**src/rtl/clkdiv_pkg.sv**
```systemverilog
// -----------------------------------------------------------------------------
// clkdiv_pkg
// Shared definitions for the programmable clock divider:
//   - state_e          : controller FSM encoding (STOP / RUN / PEND)
//   - CLKDIV_DEF_W     : default width of the half-period count
//   - CLKDIV_DEF_HALF  : default half-period loaded at reset
//   - rr_pick()        : two-way round-robin selection helper
// -----------------------------------------------------------------------------
package clkdiv_pkg;

  typedef enum logic [1:0] {
    ST_STOP = 2'd0,
    ST_RUN  = 2'd1,
    ST_PEND = 2'd2
  } state_e;

  localparam int CLKDIV_DEF_W    = 16;
  localparam int CLKDIV_DEF_HALF = 10;

  // Returns a one-hot winner. last=1 means requester 1 was granted last,
  // so on a tie requester 0 wins, and vice versa.
  function automatic logic [1:0] rr_pick(input logic [1:0] req, input logic last);
    logic [1:0] win;
    case (req)
      2'b01:   win = 2'b01;
      2'b10:   win = 2'b10;
      2'b11:   win = last ? 2'b01 : 2'b10;
      default: win = 2'b00;
    endcase
    return win;
  endfunction

endpackage

```
**src/rtl/clkdiv_ctrl_if.sv**
```systemverilog
// -----------------------------------------------------------------------------
// clkdiv_ctrl_if
// Reconfiguration channel between the two requesters and the divider.
//   req[1:0]   : per-requester request, held until granted
//   half0/1    : requested half-period of requester 0 / 1
//   gnt[1:0]   : one-cycle one-hot grant
// Modports:
//   master : requester side (drives req/half, observes gnt)
//   slave  : arbiter side   (observes req/half, drives gnt)
// -----------------------------------------------------------------------------
interface clkdiv_ctrl_if #(
  parameter int W = clkdiv_pkg::CLKDIV_DEF_W
);
  logic [1:0]   req;
  logic [W-1:0] half0;
  logic [W-1:0] half1;
  logic [1:0]   gnt;

  modport master (output req, output half0, output half1, input gnt);
  modport slave  (input req, input half0, input half1, output gnt);
endinterface

```
**src/rtl/rr_arb2.sv**
```systemverilog
// -----------------------------------------------------------------------------
// rr_arb2
// Two-way round-robin arbiter with a last-grant pointer.
//   clk, rst_n : clock, asynchronous active-low reset
//   enable     : grants may be issued this cycle
//   bus        : slave side of the reconfiguration channel (req/half in,
//                registered one-hot gnt out)
//   win        : combinational winner for this cycle (what gnt will show next)
//   win_half   : half value of that winner, captured by the parent on the
//                same edge that registers gnt
// After reset the pointer favours requester 0.
// -----------------------------------------------------------------------------
module rr_arb2 import clkdiv_pkg::*; #(
  parameter int W = CLKDIV_DEF_W
) (
  input  logic         clk,
  input  logic         rst_n,
  input  logic         enable,
  clkdiv_ctrl_if.slave bus,
  output logic [1:0]   win,
  output logic [W-1:0] win_half
);

  logic [1:0] gnt_d, gnt_q;
  logic       last_d, last_q;   // 1: requester 1 was granted last

  // NOTE: every signal written in always_comb gets a default first, so no
  // path leaves it unassigned and no latch is inferred.
  always_comb begin
    gnt_d    = enable ? rr_pick(bus.req, last_q) : 2'b00;
    last_d   = last_q;
    win_half = gnt_d[1] ? bus.half1 : bus.half0;
    if (gnt_d != 2'b00) begin
      last_d = gnt_d[1];
    end
  end

  // NOTE: sequential state uses non-blocking assignments only, so every flop
  // samples the pre-edge value of its inputs regardless of statement order.
  always_ff @(posedge clk or negedge rst_n) begin
    if (!rst_n) begin
      gnt_q  <= 2'b00;
      last_q <= 1'b1;
    end else begin
      gnt_q  <= gnt_d;
      last_q <= last_d;
    end
  end

  assign bus.gnt = gnt_q;
  assign win     = gnt_d;

endmodule

```
**src/rtl/clkdiv_ctrl.sv**
```systemverilog
// -----------------------------------------------------------------------------
// clkdiv_ctrl
// Programmable clock divider with glitch-free ratio changes.
// O_CLK has a period of 2*cur_half I_CLK cycles. Two requesters may ask for a
// new half-period; a round-robin arbiter grants one at a time. A new value
// takes effect only on an O_CLK falling toggle, so no short period is ever
// produced. Stopping also happens on a falling toggle.
// Ports:
//   I_CLK, rst_n  : clock, asynchronous active-low reset
//   en            : run request
//   req, half0/1  : reconfiguration requests and requested half-periods
//   gnt           : one-cycle one-hot grant (registered)
//   O_CLK         : divided clock (registered)
//   tick          : one-cycle pulse in the cycle O_CLK rises
//   busy          : an accepted value is waiting for its boundary
//   cur_half      : half-period currently in effect
// -----------------------------------------------------------------------------
module clkdiv_ctrl import clkdiv_pkg::*; #(
  parameter int W        = CLKDIV_DEF_W,
  parameter int DEF_HALF = CLKDIV_DEF_HALF
) (
  input  logic         I_CLK,
  input  logic         rst_n,
  input  logic         en,
  input  logic [1:0]   req,
  input  logic [W-1:0] half0,
  input  logic [W-1:0] half1,
  output logic [1:0]   gnt,
  output logic         O_CLK,
  output logic         tick,
  output logic         busy,
  output logic [W-1:0] cur_half
);

  clkdiv_ctrl_if #(.W(W)) u_cfg_if ();

  assign u_cfg_if.req   = req;
  assign u_cfg_if.half0 = half0;
  assign u_cfg_if.half1 = half1;
  assign gnt            = u_cfg_if.gnt;

  state_e       state_d, state_q;
  logic [W-1:0] cnt_d, cnt_q;
  logic         o_clk_d, o_clk_q;
  logic         tick_d, tick_q;
  logic         busy_d, busy_q;
  logic [W-1:0] cur_half_d, cur_half_q;
  logic [W-1:0] pend_half_d, pend_half_q;

  logic         arb_en;
  logic [1:0]   arb_win;
  logic [W-1:0] arb_half;
  logic [W-1:0] new_half;
  logic         grant;
  logic         wrap;
  logic         fall;

  // No grant while a value is pending, nor in the cycle gnt is showing.
  assign arb_en = (state_q != ST_PEND) && (u_cfg_if.gnt == 2'b00);

  rr_arb2 #(.W(W)) u_arb (
    .clk      (I_CLK),
    .rst_n    (rst_n),
    .enable   (arb_en),
    .bus      (u_cfg_if.slave),
    .win      (arb_win),
    .win_half (arb_half)
  );

  always_comb begin
    state_d     = state_q;
    cnt_d       = cnt_q;
    o_clk_d     = o_clk_q;
    tick_d      = 1'b0;
    busy_d      = busy_q;
    cur_half_d  = cur_half_q;
    pend_half_d = pend_half_q;

    grant    = (arb_win != 2'b00);
    // A half-period of 0 would never wrap; treat it as 1.
    new_half = (arb_half == '0) ? W'(1) : arb_half;
    wrap     = (cnt_q == cur_half_q - W'(1));
    fall     = 1'b0;

    case (state_q)
      ST_STOP: begin
        cnt_d   = '0;
        o_clk_d = 1'b0;
        if (grant) begin
          cur_half_d = new_half;
        end
        if (en) begin
          state_d = ST_RUN;
        end
      end

      ST_RUN, ST_PEND: begin
        fall  = wrap && o_clk_q;
        cnt_d = wrap ? '0 : cnt_q + W'(1);
        if (wrap) begin
          o_clk_d = ~o_clk_q;
          tick_d  = ~o_clk_q;
        end

        // Full-period boundary: the only place a pending value is applied.
        if (fall && (state_q == ST_PEND)) begin
          cur_half_d = pend_half_q;
          busy_d     = 1'b0;
          state_d    = ST_RUN;
        end

        // Grants only reach here in RUN (arb_en blocks PEND). A grant landing
        // on a boundary waits for the next one, unless the divider stops at
        // this boundary, in which case it loads directly as it would in STOP.
        if (grant) begin
          if (fall && !en) begin
            cur_half_d = new_half;
          end else begin
            pend_half_d = new_half;
            busy_d      = 1'b1;
            state_d     = ST_PEND;
          end
        end

        // en is sampled only at the boundary, so a brief drop is cancelled.
        if (fall && !en) begin
          state_d = ST_STOP;
          busy_d  = 1'b0;
        end
      end

      default: begin
        state_d = ST_STOP;
        cnt_d   = '0;
        o_clk_d = 1'b0;
      end
    endcase
  end

  always_ff @(posedge I_CLK or negedge rst_n) begin
    if (!rst_n) begin
      state_q     <= ST_STOP;
      cnt_q       <= '0;
      o_clk_q     <= 1'b0;
      tick_q      <= 1'b0;
      busy_q      <= 1'b0;
      cur_half_q  <= W'(DEF_HALF);
      pend_half_q <= W'(DEF_HALF);
    end else begin
      state_q     <= state_d;
      cnt_q       <= cnt_d;
      o_clk_q     <= o_clk_d;
      tick_q      <= tick_d;
      busy_q      <= busy_d;
      cur_half_q  <= cur_half_d;
      pend_half_q <= pend_half_d;
    end
  end

  assign O_CLK    = o_clk_q;
  assign tick     = tick_q;
  assign busy     = busy_q;
  assign cur_half = cur_half_q;

endmodule
```
**config.mk**
```make
export PLATFORM = ihp-sg13g2
export DESIGN_NAME = clkdiv_ctrl
export DESIGN_NICKNAME = d
export VERILOG_FILES = /design/src/rtl/clkdiv_pkg.sv /design/src/rtl/clkdiv_ctrl_if.sv /design/src/rtl/rr_arb2.sv /design/src/rtl/clkdiv_ctrl.sv
export SDC_FILE = /design/constraint.sdc
export NUM_CORES = 1
export LEC_CHECK = 0
export ABC_CLOCK_PERIOD_IN_PS = 2100
export BUFFER_PORTS_ARGS = -buffer_cell sg13g2_buf_2
export CORE_MARGIN = 25
export CORE_UTILIZATION = 53
export DETAILED_ROUTE_END_ITERATION = 7
export PLACE_DENSITY = 0.86
export SETUP_SLACK_MARGIN = 0.1
export SLEW_MARGIN = 10
export SYNTH_ARGS = -nofsm -noshare
export SYNTH_HDL_FRONTEND = slang
export SYNTH_SLANG_ARGS = --single-unit
```
**constraint.sdc**
```tcl
create_clock -name I_CLK -period 2.1 [get_ports I_CLK]
set_clock_uncertainty 0.05 [all_clocks]
set_input_delay 0.105 -clock I_CLK [delete_from_list [all_inputs] [get_ports I_CLK]]
set_output_delay 0.105 -clock I_CLK [all_outputs]
set_load 0.01 [all_outputs]
```
**ihp-sg13g2_excerpts/config.mk**
```make
# Some lines of ihp-sg13g2/config.mk
# The design's config.mk overrides what is set with ?=.
export DONT_USE_CELLS += \
sg13g2_lgcp_1 \
sg13g2_sighold \
sg13g2_slgcp_1 \
sg13g2_dfrbp_2
export IO_PLACER_V ?= Metal2
export IO_PLACER_H ?= Metal3
export CORE_MARGIN ?= 17.5
export PLACE_DENSITY ?= 0.65
export MIN_ROUTING_LAYER    ?= Metal2
export MAX_ROUTING_LAYER    ?= Metal5
```
**ihp-sg13g2_excerpts/tech.lef**
```lef
# Some lines of ihp-sg13g2/lef/sg13g2_tech.lef
LAYER Metal1
  TYPE ROUTING ;
  DIRECTION HORIZONTAL ;
  PITCH 0.42 ;
  WIDTH 0.16 ;
END Metal1
LAYER Metal2
  TYPE ROUTING ;
  DIRECTION VERTICAL ;
  PITCH 0.48 ;
  WIDTH 0.20 ;
END Metal2
LAYER Metal3
  TYPE ROUTING ;
  DIRECTION HORIZONTAL ;
  PITCH 0.42 ;
  WIDTH 0.20 ;
END Metal3
LAYER Metal4
  TYPE ROUTING ;
  DIRECTION VERTICAL ;
  PITCH 0.48 ;
  WIDTH 0.20 ;
END Metal4
LAYER Metal5
  TYPE ROUTING ;
  DIRECTION HORIZONTAL ;
  PITCH 0.42 ;
  WIDTH 0.20 ;
END Metal5
# Some lines of ihp-sg13g2/lef/sg13g2_stdcell.lef
SITE CoreSite
  CLASS CORE ;
  SIZE 0.48 BY 3.78 ;
END CoreSite
```
**ihp-sg13g2_excerpts/setRC.tcl**
```tcl
# Some lines of ihp-sg13g2/setRC.tcl
# kohm/um and pF/um, for estimates until the routed wires are extracted.
set_layer_rc -layer Metal2 -resistance 2.53519E-03 -capacitance 1.69121E-04
set_layer_rc -layer Metal3 -resistance 1.54329E-03 -capacitance 1.82832E-04
set_layer_rc -layer Metal4 -resistance 6.31424E-04 -capacitance 1.66454E-04
set_layer_rc -layer Metal5 -resistance 6.84051E-04 -capacitance 8.57431E-05
set_wire_rc -signal -resistance 2.07259E-03 -capacitance 1.73072E-04
set_wire_rc -clock -resistance 2.48603E-03 -capacitance 1.44812E-04
```
**ihp-sg13g2_excerpts/cells.lib**
```liberty
/* An excerpt, not the whole library; the values are those that the flow read. Cells: for some kinds
   of gate, the type with the most total area after synthesis. Some cells of the worst setup path
   after layout are included. Some of that path's arcs have their delay table, with only the index
   points near the path's slews and loads. Other cells, attributes and tables are omitted. */
/* ihp-sg13g2/lib/sg13g2_stdcell_typ_1p20V_25C.lib */
library (sg13g2_stdcell_typ_1p20V_25C) {
  delay_model : table_lookup;
  capacitive_load_unit (1,pf);
  leakage_power_unit : "1pW";
  time_unit : "1ns";
  voltage_unit : "1V";
  input_threshold_pct_fall : 50;
  input_threshold_pct_rise : 50;
  nom_temperature : 25;
  nom_voltage : 1.2;
  output_threshold_pct_fall : 50;
  output_threshold_pct_rise : 50;
  slew_lower_threshold_pct_fall : 20;
  slew_lower_threshold_pct_rise : 20;
  slew_upper_threshold_pct_fall : 80;
  slew_upper_threshold_pct_rise : 80;
  operating_conditions (sg13g2_stdcell_typ_1p20V_25C) {
    process : 1;
    temperature : 25;
    voltage : 1.2;
  }
  lu_table_template (TIMING_DELAY_7x7ds1) {
    variable_1 : input_net_transition;
    variable_2 : total_output_net_capacitance;
  }
  cell (sg13g2_dfrbpq_1) {
    area : 48.9888;
    cell_leakage_power : 510.516;
    pin (Q) {
      direction : "output";
      function : "IQ";
      max_capacitance : 0.3;
      timing () {
        related_pin : "CLK";
        timing_sense : non_unate;
        timing_type : rising_edge;
        cell_rise (TIMING_DELAY_7x7ds1) {
          index_1 ("0.0186, 0.0966");
          index_2 ("0.001, 0.0234, 0.039");
          values ( \
            "0.156312, 0.221556, 0.264872", \
            "0.193883, 0.259702, 0.303134" \
          );
        }
      }
    }
    pin (CLK) {
      direction : "input";
      capacitance : 0.00276968;
      rise_capacitance : 0.00296935;
      fall_capacitance : 0.00253673;
    }
    pin (D) {
      direction : "input";
      capacitance : 0.00141962;
      rise_capacitance : 0.00140953;
      fall_capacitance : 0.00142972;
    }
    pin (RESET_B) {
      direction : "input";
      capacitance : 0.00508666;
      rise_capacitance : 0.00509659;
      fall_capacitance : 0.00507838;
    }
    ff (IQ,IQN) {
      clear : "RESET_B'";
      clocked_on : "CLK";
      next_state : "D";
    }
  }
  cell (sg13g2_mux2_1) {
    area : 18.144;
    cell_leakage_power : 246.339;
    pin (X) {
      direction : "output";
      function : "(!S*A0)+(S*A1)";
      max_capacitance : 0.3;
    }
    pin (A0) {
      direction : "input";
      capacitance : 0.00278055;
      rise_capacitance : 0.00282301;
      fall_capacitance : 0.00273808;
    }
    pin (A1) {
      direction : "input";
      capacitance : 0.00288461;
      rise_capacitance : 0.0029269;
      fall_capacitance : 0.00284232;
    }
    pin (S) {
      direction : "input";
      capacitance : 0.00505031;
      rise_capacitance : 0.00509659;
      fall_capacitance : 0.00500403;
    }
  }
  cell (sg13g2_nand2b_1) {
    area : 9.072;
    cell_leakage_power : 128.618;
    pin (Y) {
      direction : "output";
      function : "!(!A_N*B)";
      max_capacitance : 0.3;
    }
    pin (A_N) {
      direction : "input";
      capacitance : 0.00224218;
      rise_capacitance : 0.0022721;
      fall_capacitance : 0.00221226;
    }
    pin (B) {
      direction : "input";
      capacitance : 0.00302537;
      rise_capacitance : 0.00314371;
      fall_capacitance : 0.00290704;
    }
  }
  cell (sg13g2_nand4_1) {
    area : 10.8864;
    pin (Y) {
      direction : "output";
      function : "!(A*B*C*D)";
      max_capacitance : 0.3;
      timing () {
        related_pin : "D";
        timing_sense : negative_unate;
        timing_type : combinational;
        cell_fall (TIMING_DELAY_7x7ds1) {
          index_1 ("0.174, 0.3294, 0.6408");
          index_2 ("0.001, 0.0234");
          values ( \
            "0.1265, 0.313436", \
            "0.15249, 0.354015", \
            "0.187634, 0.422377" \
          );
        }
      }
    }
    pin (A) {
      direction : "input";
      capacitance : 0.00287103;
      rise_capacitance : 0.00290247;
      fall_capacitance : 0.00283958;
    }
    pin (B) {
      direction : "input";
      capacitance : 0.00301034;
      rise_capacitance : 0.00310698;
      fall_capacitance : 0.00291369;
    }
    pin (C) {
      direction : "input";
      capacitance : 0.00302907;
      rise_capacitance : 0.00313842;
      fall_capacitance : 0.00291972;
    }
    pin (D) {
      direction : "input";
      capacitance : 0.00299934;
      rise_capacitance : 0.00312127;
      fall_capacitance : 0.00287742;
    }
  }
  cell (sg13g2_nor3_1) {
    area : 9.072;
    cell_leakage_power : 95.0841;
    pin (Y) {
      direction : "output";
      function : "!(A+B+C)";
      max_capacitance : 0.3;
    }
    pin (A) {
      direction : "input";
      capacitance : 0.00301098;
      rise_capacitance : 0.00297013;
      fall_capacitance : 0.00305182;
    }
    pin (B) {
      direction : "input";
      capacitance : 0.00302226;
      rise_capacitance : 0.00301265;
      fall_capacitance : 0.00303188;
    }
    pin (C) {
      direction : "input";
      capacitance : 0.00289876;
      rise_capacitance : 0.00297618;
      fall_capacitance : 0.00282134;
    }
  }
  cell (sg13g2_nor4_2) {
    area : 21.7728;
    pin (Y) {
      direction : "output";
      function : "!(A+B+C+D)";
      max_capacitance : 0.6;
      timing () {
        related_pin : "A";
        timing_sense : negative_unate;
        timing_type : combinational;
        cell_rise (TIMING_DELAY_7x7ds1) {
          index_1 ("0.0966, 0.174");
          index_2 ("0.001, 0.0468");
          values ( \
            "0.13666, 0.41212", \
            "0.153314, 0.431654" \
          );
        }
      }
    }
    pin (A) {
      direction : "input";
      capacitance : 0.00575888;
      rise_capacitance : 0.00569235;
      fall_capacitance : 0.0058254;
    }
    pin (B) {
      direction : "input";
      capacitance : 0.00571716;
      rise_capacitance : 0.00569981;
      fall_capacitance : 0.0057345;
    }
    pin (C) {
      direction : "input";
      capacitance : 0.00567206;
      rise_capacitance : 0.00570015;
      fall_capacitance : 0.00564397;
    }
    pin (D) {
      direction : "input";
      capacitance : 0.00553397;
      rise_capacitance : 0.00571868;
      fall_capacitance : 0.00534926;
    }
  }
  cell (sg13g2_o21ai_1) {
    area : 9.072;
    pin (Y) {
      direction : "output";
      function : "!((A1+A2)*B1)";
      max_capacitance : 0.3;
      timing () {
        related_pin : "A1";
        timing_sense : negative_unate;
        timing_type : combinational;
        cell_fall (TIMING_DELAY_7x7ds1) {
          index_1 ("0.0966, 0.174, 0.3294");
          index_2 ("0.001, 0.0234");
          values ( \
            "0.0732122, 0.176555", \
            "0.089886, 0.206298", \
            "0.11147, 0.254549" \
          );
        }
      }
    }
    pin (A1) {
      direction : "input";
      capacitance : 0.00337155;
      rise_capacitance : 0.00346418;
      fall_capacitance : 0.00327892;
    }
    pin (A2) {
      direction : "input";
      capacitance : 0.0033406;
      rise_capacitance : 0.00352754;
      fall_capacitance : 0.00315366;
    }
    pin (B1) {
      direction : "input";
      capacitance : 0.00320963;
      rise_capacitance : 0.00329962;
      fall_capacitance : 0.00311964;
    }
  }
  cell (sg13g2_xnor2_1) {
    area : 14.5152;
    cell_leakage_power : 194.767;
    pin (Y) {
      direction : "output";
      function : "!(A^B)";
      max_capacitance : 0.3;
    }
    pin (A) {
      direction : "input";
      capacitance : 0.00562179;
      rise_capacitance : 0.00565498;
      fall_capacitance : 0.0055886;
    }
    pin (B) {
      direction : "input";
      capacitance : 0.00508831;
      rise_capacitance : 0.00510961;
      fall_capacitance : 0.00506701;
    }
  }
}
```
* Yosys cells after proc, flatten, opt, wreduce, memory -nomap -nowiden *
Index checks and enable logic that the tools add are counted.

word-level totals
  register bits after elaboration = 56
  logic and storage cells = 64

operators by class
  $add $sub $neg = 2
  equal/unequal tests = 11
  muxes and demuxes = 24
  bitwise operators = 2
  reduce and logical (&&, ||, !) cells = 16

operators with widths
  cell                                                                     number
  16-bit 2-to-1 mux                                                        8
  16-bit one-hot mux with 2 select lines                                   1
  16-bit by 1-bit adder with 16-bit output, second input constant          1
  16-bit == test                                                           1
  16-bit logical NOT                                                       1
  16-bit by 1-bit subtractor with 16-bit output, second input constant     1
  2-bit 2-to-1 mux                                                         6
  1-bit 2-to-1 mux                                                         7
  2-bit == test, second input constant                                     3
  2-bit inequality test, second input constant                             3
  2-bit one-hot mux with 3 select lines                                    1
  2-bit AND reduction                                                      3
  2-bit by 1-bit == test with 1-bit output, second input constant          2
  1-bit logical AND                                                        4
  2-bit logical NOT                                                        2
  4-bit by 3-bit inequality test with 1-bit output, second input constant  1
  2-bit one-hot mux with 2 select lines                                    1
  2-bit nonzero test                                                       2
  3-bit AND reduction                                                      1
  3-bit nonzero test                                                       1
  2-bit by 1-bit inequality test with 1-bit output, second input constant  1
  1-bit inverter                                                           2
  2-bit OR reduction                                                       1
  1-bit logical NOT                                                        1

* Logic depth before layout (Yosys ltp) *
  word-level depth = 9
  depth in mapped cells = 11

* Cells and area by module *
Synthesis repeated with hierarchy kept, for this count alone.

second synthesis, totals
  cell total of the unflattened synthesis = 378
  area total of the unflattened synthesis = 6020.0 sq um

modules (own cells, without submodules)
  module       instances  cells each  area an instance (sq um)  sequential area each (sq um)
  clkdiv_ctrl  1          351         5482.9                    2596.4
  rr_arb2      1          27          537.1                     147.0

* Worst setup path before layout *
No wires, ideal clock.

  path type = flip-flop to flip-flop
  from = register cur_half_q[4] (netlist: cur_half[4])
  to = register pend_half_q[10]
  setup time = 0.122 ns
  arrival time = 1.494 ns
  path slack = 0.434 ns
  cell stages (with the launch flop) = 12
  buffers on the path = 3
  clock period less this slack = 1.666 ns
  path through = dfrbpq_1 -> nor3_2 -> and3_1 -> buf_8 -> nand3_1 -> nor4_1 -> or2_1 -> nand4_1 -> nand3b_1 -> buf_8 -> buf_16 -> mux2_1

on the way
  word-level cells in the longest chain between the ends = 6

ends and longest elaborated chain
  item                                           RTL line            source
  from (decl)                                    clkdiv_ctrl.sv:47   logic [W-1:0] cur_half_d, cur_half_q;
  from (signal assigned)                         clkdiv_ctrl.sv:147  cur_half_q <= W'(DEF_HALF);
  from (signal assigned)                         clkdiv_ctrl.sv:155  cur_half_q <= cur_half_d;
  16-bit by 1-bit subtractor with 16-bit output  clkdiv_ctrl.sv:82   wrap = (cnt_q == cur_half_q - W'(1));
  16-bit == test                                 clkdiv_ctrl.sv:82
  1-bit logical AND                              clkdiv_ctrl.sv:98   fall = wrap && o_clk_q;
  1-bit logical AND                              clkdiv_ctrl.sv:116  if (fall && !en) begin
  1-bit inverter (no line)                       n/a
  3-bit AND reduction (no line)                  n/a
  to (signal assigned)                           clkdiv_ctrl.sv:148  pend_half_q <= W'(DEF_HALF);
  to (signal assigned)                           clkdiv_ctrl.sv:156  pend_half_q <= pend_half_d;
  to (decl)                                      clkdiv_ctrl.sv:48   logic [W-1:0] pend_half_d, pend_half_q;

Every way passes these cells.
A chain may end at the register's enable or synchronous reset.

* Final worst setup path *
  from = register cnt_q[2]
  to = register pend_half_q[2]

on the way
  word-level cells in the longest chain between the ends = 5

ends and longest elaborated chain
  item                           RTL line            source
  from (decl)                    clkdiv_ctrl.sv:43   logic [W-1:0] cnt_d, cnt_q;
  from (signal assigned)         clkdiv_ctrl.sv:151  cnt_q <= cnt_d;
  16-bit == test                 clkdiv_ctrl.sv:82
  1-bit logical AND              clkdiv_ctrl.sv:98
  1-bit logical AND              clkdiv_ctrl.sv:116
  1-bit inverter (no line)       n/a
  3-bit AND reduction (no line)  n/a

Every way passes these cells.

* The excerpt's cells in the synthesized netlist *
instances and area
  cell type                      number  area of all instances (sq um)
  dfrbpq_1                       56      2743.4
  mux2_1                         24      435.5
  nor3_1                         32      290.3
  nand2b_1                       23      208.7
  xnor2_1                        12      174.2
  o21ai_1                        11      99.8
  nand4_1                        7       76.2
  nor4_2                         2       43.5
  types not in the excerpt (27)  205     2133.2
  all cells                      372     6204.7

* Worst setup path after layout, arc by arc *
Extracted parasitics: loads include the wires, and delays are computed at the effective capacitance, not at the whole load.

start of the path
  path type = flip-flop to flip-flop
  clock arrival at the launching flip-flop = 0.2281 ns

arcs
  cell type  timing arc  transitions   wire delay to the input (ns)  input transition (ns)  fanout  load capacitance (pF)  cell delay (ns)  output arrival (ns)
  dfrbpq_1   CLK to Q    rise to rise  0.0000                        0.0479                 7       0.0364                 0.2718           0.4999
  nor2b_1    B_N to Y    rise to rise  0.0006                        0.1529                 2       0.0079                 0.1615           0.6620
  o21ai_1    A2 to Y     rise to fall  0.0000                        0.0937                 1       0.0070                 0.0900           0.7521
  nor4_1     C to Y      fall to rise  0.0001                        0.0620                 1       0.0086                 0.2021           0.9543
  o21ai_1    A1 to Y     rise to fall  0.0002                        0.2018                 3       0.0153                 0.1712           1.1256
  nor4_2     A to Y      fall to rise  0.0002                        0.1238                 4       0.0166                 0.2366           1.3625
  nand4_1    D to Y      rise to fall  0.0002                        0.2012                 1       0.0042                 0.1585           1.5212
  nand3b_1   C to Y      fall to rise  0.0000                        0.0962                 1       0.0068                 0.0820           1.6032
  buf_4      A to X      rise to rise  0.0001                        0.0624                 5       0.0222                 0.1116           1.7149
  buf_2      A to X      rise to rise  0.0004                        0.0395                 5       0.0319                 0.1135           1.8288
  mux2_2     S to X      rise to fall  0.0002                        0.0743                 1       0.0043                 0.1895           2.0184

end of the path
  arrival time = 2.0185 ns
  required time = 2.1636 ns
  path slack = 0.1451 ns

==> impl_metrics.json <==
{
  "setup.worst_path.end_class": "register",
  "globalplace.congestion": 0.558,
  "post-route-min-period_ns": 1.95,
  "critPathMaxFanout": 7,
  "finish.utilization_pct": 61.0,
  "r2r_cells": 10,
  "hpwlAfterDp_mm": 9.67,
  "p_seq_share_pct": 53.4,
  "syn_nets": 409,
  "cts_root_buffer": "buf_4",
  "p_comb_share_pct": 37.5,
  "dieArea_mm2": 0.0250,
  "arrival_ns": 2.02,
  "drt_iter0_markers": 217,
  "ant_nets": 0,
  "rr_endpoint": "pend_half_q[2]",
  "peakVddDrop_v": 0.00671,
  "vias_per_cell": 6.71,
  "maxSlewViolCount": 0,
  "crit_family": "simple AND/OR/NAND/NOR gates",
  "cp_common_cell": "o21ai_1",
  "dpl.cell_count": 440,
  "synth_cell_type_count": 35,
  "power.leakage_uw": 0.317,
  "intPower_uw": 2920,
  "num_antenna_cells": 0,
  "synth-seq-cells": 56,
  "dp_worst_setup_slack_ns": 0.143,
  "cts-buffers-inserted": 9,
  "ff2ff_setup_slack_ns": 0.15,
  "rsz0062_at_grt": "true",
  "grt_pass1_wl_mm": 18.8,
  "tightest_slew_ns": 0.318,
  "power_density_mw_per_mm2": 596,
  "clockBufferDepth": 2,
  "cts_tree": "built",
  "cpPeakStageDelay_ns": 0.27,
  "rows": 28,
  "hold_path.class": "primary input to register",
  "grt-ovfl-total": 0,
  "drc": 0,
  "routedWlPerCell_um": 26.4,
  "path_cells": "nor2b_1 -> o21ai_1 -> nor4_1 -> o21ai_1 -> nor4_2 -> nand4_1 -> nand3b_1 -> buf_4 -> buf_2 -> mux2_2",
  "pwr-share-clk_pct": 9.0,
  "antenna_found_initial": 0,
  "cp_slowest_cell": "dfrbpq_1",
  "clk_latency_ns": 0.23,
  "core_mm2": 0.0114,
  "setup_viol": 0,
  "critPathLaunchType": "register",
  "grt_max_degree": 9,
  "clk_pin_slew_ns": 0.05,
  "layout.cells.non_filler": 461,
  "syn_inst": 372,
  "firstDrtPassIters": 5,
  "port_buffers": 57,
  "cp-endpoint": "pend_half_q[2]",
  "switching_power_uw": 1220,
  "final_common_cell": "buf_2",
  "critPathKind": "register to register",
  "cp.required_ns": 2.16,
  "finalSetupTns_ns": 0,
  "reg2reg_from": "cnt_q[2]",
  "finalHoldViolCount": 0,
  "layout_common_cells": "buf_2, dfrbpq_1, nor3_1",
  "critPathBufInv": 2,
  "p_total_uw": 4130,
  "worst-path-stages": 10,
  "fp.dieH_um": 158,
  "worstSetupStartpoint": "cnt_q[2]",
  "slew_headroom_pct": 87.3,
  "fmax_mhz": 512,
  "via_count": 3095,
  "grt_usage_pct": 6.64,
  "routed_wl_mm": 12.2,
  "min_period_over_period_pct": 93.1,
  "grt_pass1_vias": 2968,
  "cap_violations": 0,
  "start_util_pct": 54.5,
  "num_io_pins": 58,
  "drive_gt1_share_pct": 21.3,
  "seq_area_frac_synth_pct": 44.2,
  "swShare_pct": 29.4,
  "h-tree-depth": 3,
  "avgSynthCellArea_um2": 16.7,
  "synthToLayoutAreaGrowth_pct": 11.8,
  "nets": 500,
  "yosys_warnings": 1,
  "outcome": "complete, no violations",
  "fin_ws_ns": 0.145,
  "clock-sinks": 56,
  "taps": 0,
  "syn_area_mm2": 0.00621,
  "drv_fanout": 0,
  "die_w_um": 158
}
how the worst min path moves through the flow:
stage / startpoint / to / slack, ns / cells past startpoint
after floorplan: req[1] / u_arb.bus.gnt[0] / 0.13 / 1
after global placement: req[1] / u_arb.bus.gnt[0] / 0.22 / 2
after detailed placement: req[1] / u_arb.bus.gnt[0] / 0.23 / 2
after CTS: req[0] / u_arb.bus.gnt[0] / 0.00002 / 3
after global routing: req[0] / u_arb.bus.gnt[0] / 0.007 / 3
final: req[0] / u_arb.bus.gnt[0] / 0.02 / 3
power groups by stage:
stage	logic, µW	clock network (µW)	registers (µW)
6_report	1550	373	2210
5_1_grt	1710	422	2240
4_1_cts	1500	382	2200
3_5_place_dp	1490	0	2220
3_3_place_gp	1450	0	2200
2_1_floorplan	1110	0	2200
worst min-delay path, delay by kind of cell:
family	cells	cell delay, ns
buf+inv	1	0.07
simple gates	1	0.06
compound gates	1	0.03
registers in the layout, summed over array words and instances, names as in the netlist:
signal,cells
cnt_q,16
cur_half,16
pend_half_q,16
state_q,2
u_arb.bus.gnt,2
O_CLK,1
busy,1
tick,1
u_arb.last_q,1
layout make-up:
| type | instances | area, µm² |
|---|---|---|
| fillers | 580 | 4440 |
| flip-flops and latches | 56 | 2750 |
| clock buffers | 9 | 131 |
| inverters | 27 | 147 |
| multi-input cells | 275 | 3090 |
| repair buffers | 94 | 831 |
synth_stat cells (all sizes together):
| master | instances | area share, % |
|---|---|---|
| inv | 27 | 2.4 |
| a22oi | 15 | 2.6 |
| nor2 | 23 | 2.7 |
| nand3 | 15 | 2.2 |
| and4 | 4 | 0.94 |
| nand3b | 3 | 0.61 |
| nand2b | 23 | 3.4 |
| or3 | 1 | 0.20 |
| xnor2 | 12 | 2.8 |
| o21ai | 11 | 1.6 |
| a21oi | 9 | 1.3 |
| nor3 | 35 | 5.5 |
| or4 | 2 | 0.50 |
| buf | 14 | 3.8 |
| or2 | 5 | 0.73 |
| xor2 | 12 | 2.8 |
| and3 | 3 | 0.61 |
| nand2 | 21 | 2.5 |
| a21o | 4 | 0.82 |
| nor2b | 10 | 1.6 |
| dfrbpq | 56 | 44 |
| nor4 | 16 | 3.2 |
| and2 | 7 | 1.0 |
| nand4 | 7 | 1.2 |
| mux2 | 33 | 9.9 |
| a221oi | 4 | 0.94 |
per-stage QoR:
step / area [µm²] / hold WS [ns]
2_1_floorplan: 6210 / 0.131
3_3_place_gp: 6690 / 0.216
3_5_place_dp: 6690 / 0.226
4_1_cts: 6840 / 0.0000150
5_1_grt: 6940 / 0.00735
6_report: 6940 / 0.0159
repair_timing:
action,4_1_cts,5_1_grt
hold buffers,1,0
gates resized for setup,0,7
endpoints found under the hold margin,1,0
setup endpoints to repair,0,30
setup buffers,0,11
kinds of logic after synthesis:
| kind of cell | count (synthesis) | share of synthesized area (%) |
|---|---|---|
| simple gates | 175 | 26.8 |
| flops | 56 | 44.2 |
| compound gates | 43 | 7.30 |
| buf+inv | 41 | 6.20 |
| mux | 33 | 9.91 |
| xor+xnor | 24 | 5.61 |
layer usage:
| layer | wire, µm | global-route usage [%] | vias up |
|---|---|---|---|
| Metal5 | 26 | 0 | - |
| Metal4 | 511 | 0.167 | 5 |
| Metal3 | 5310 | 10.1 | 98 |
| Metal2 | 6320 | 17.2 | 1462 |
| Metal1 | - | - | 1530 |
(Power assumes the default switching activity.)
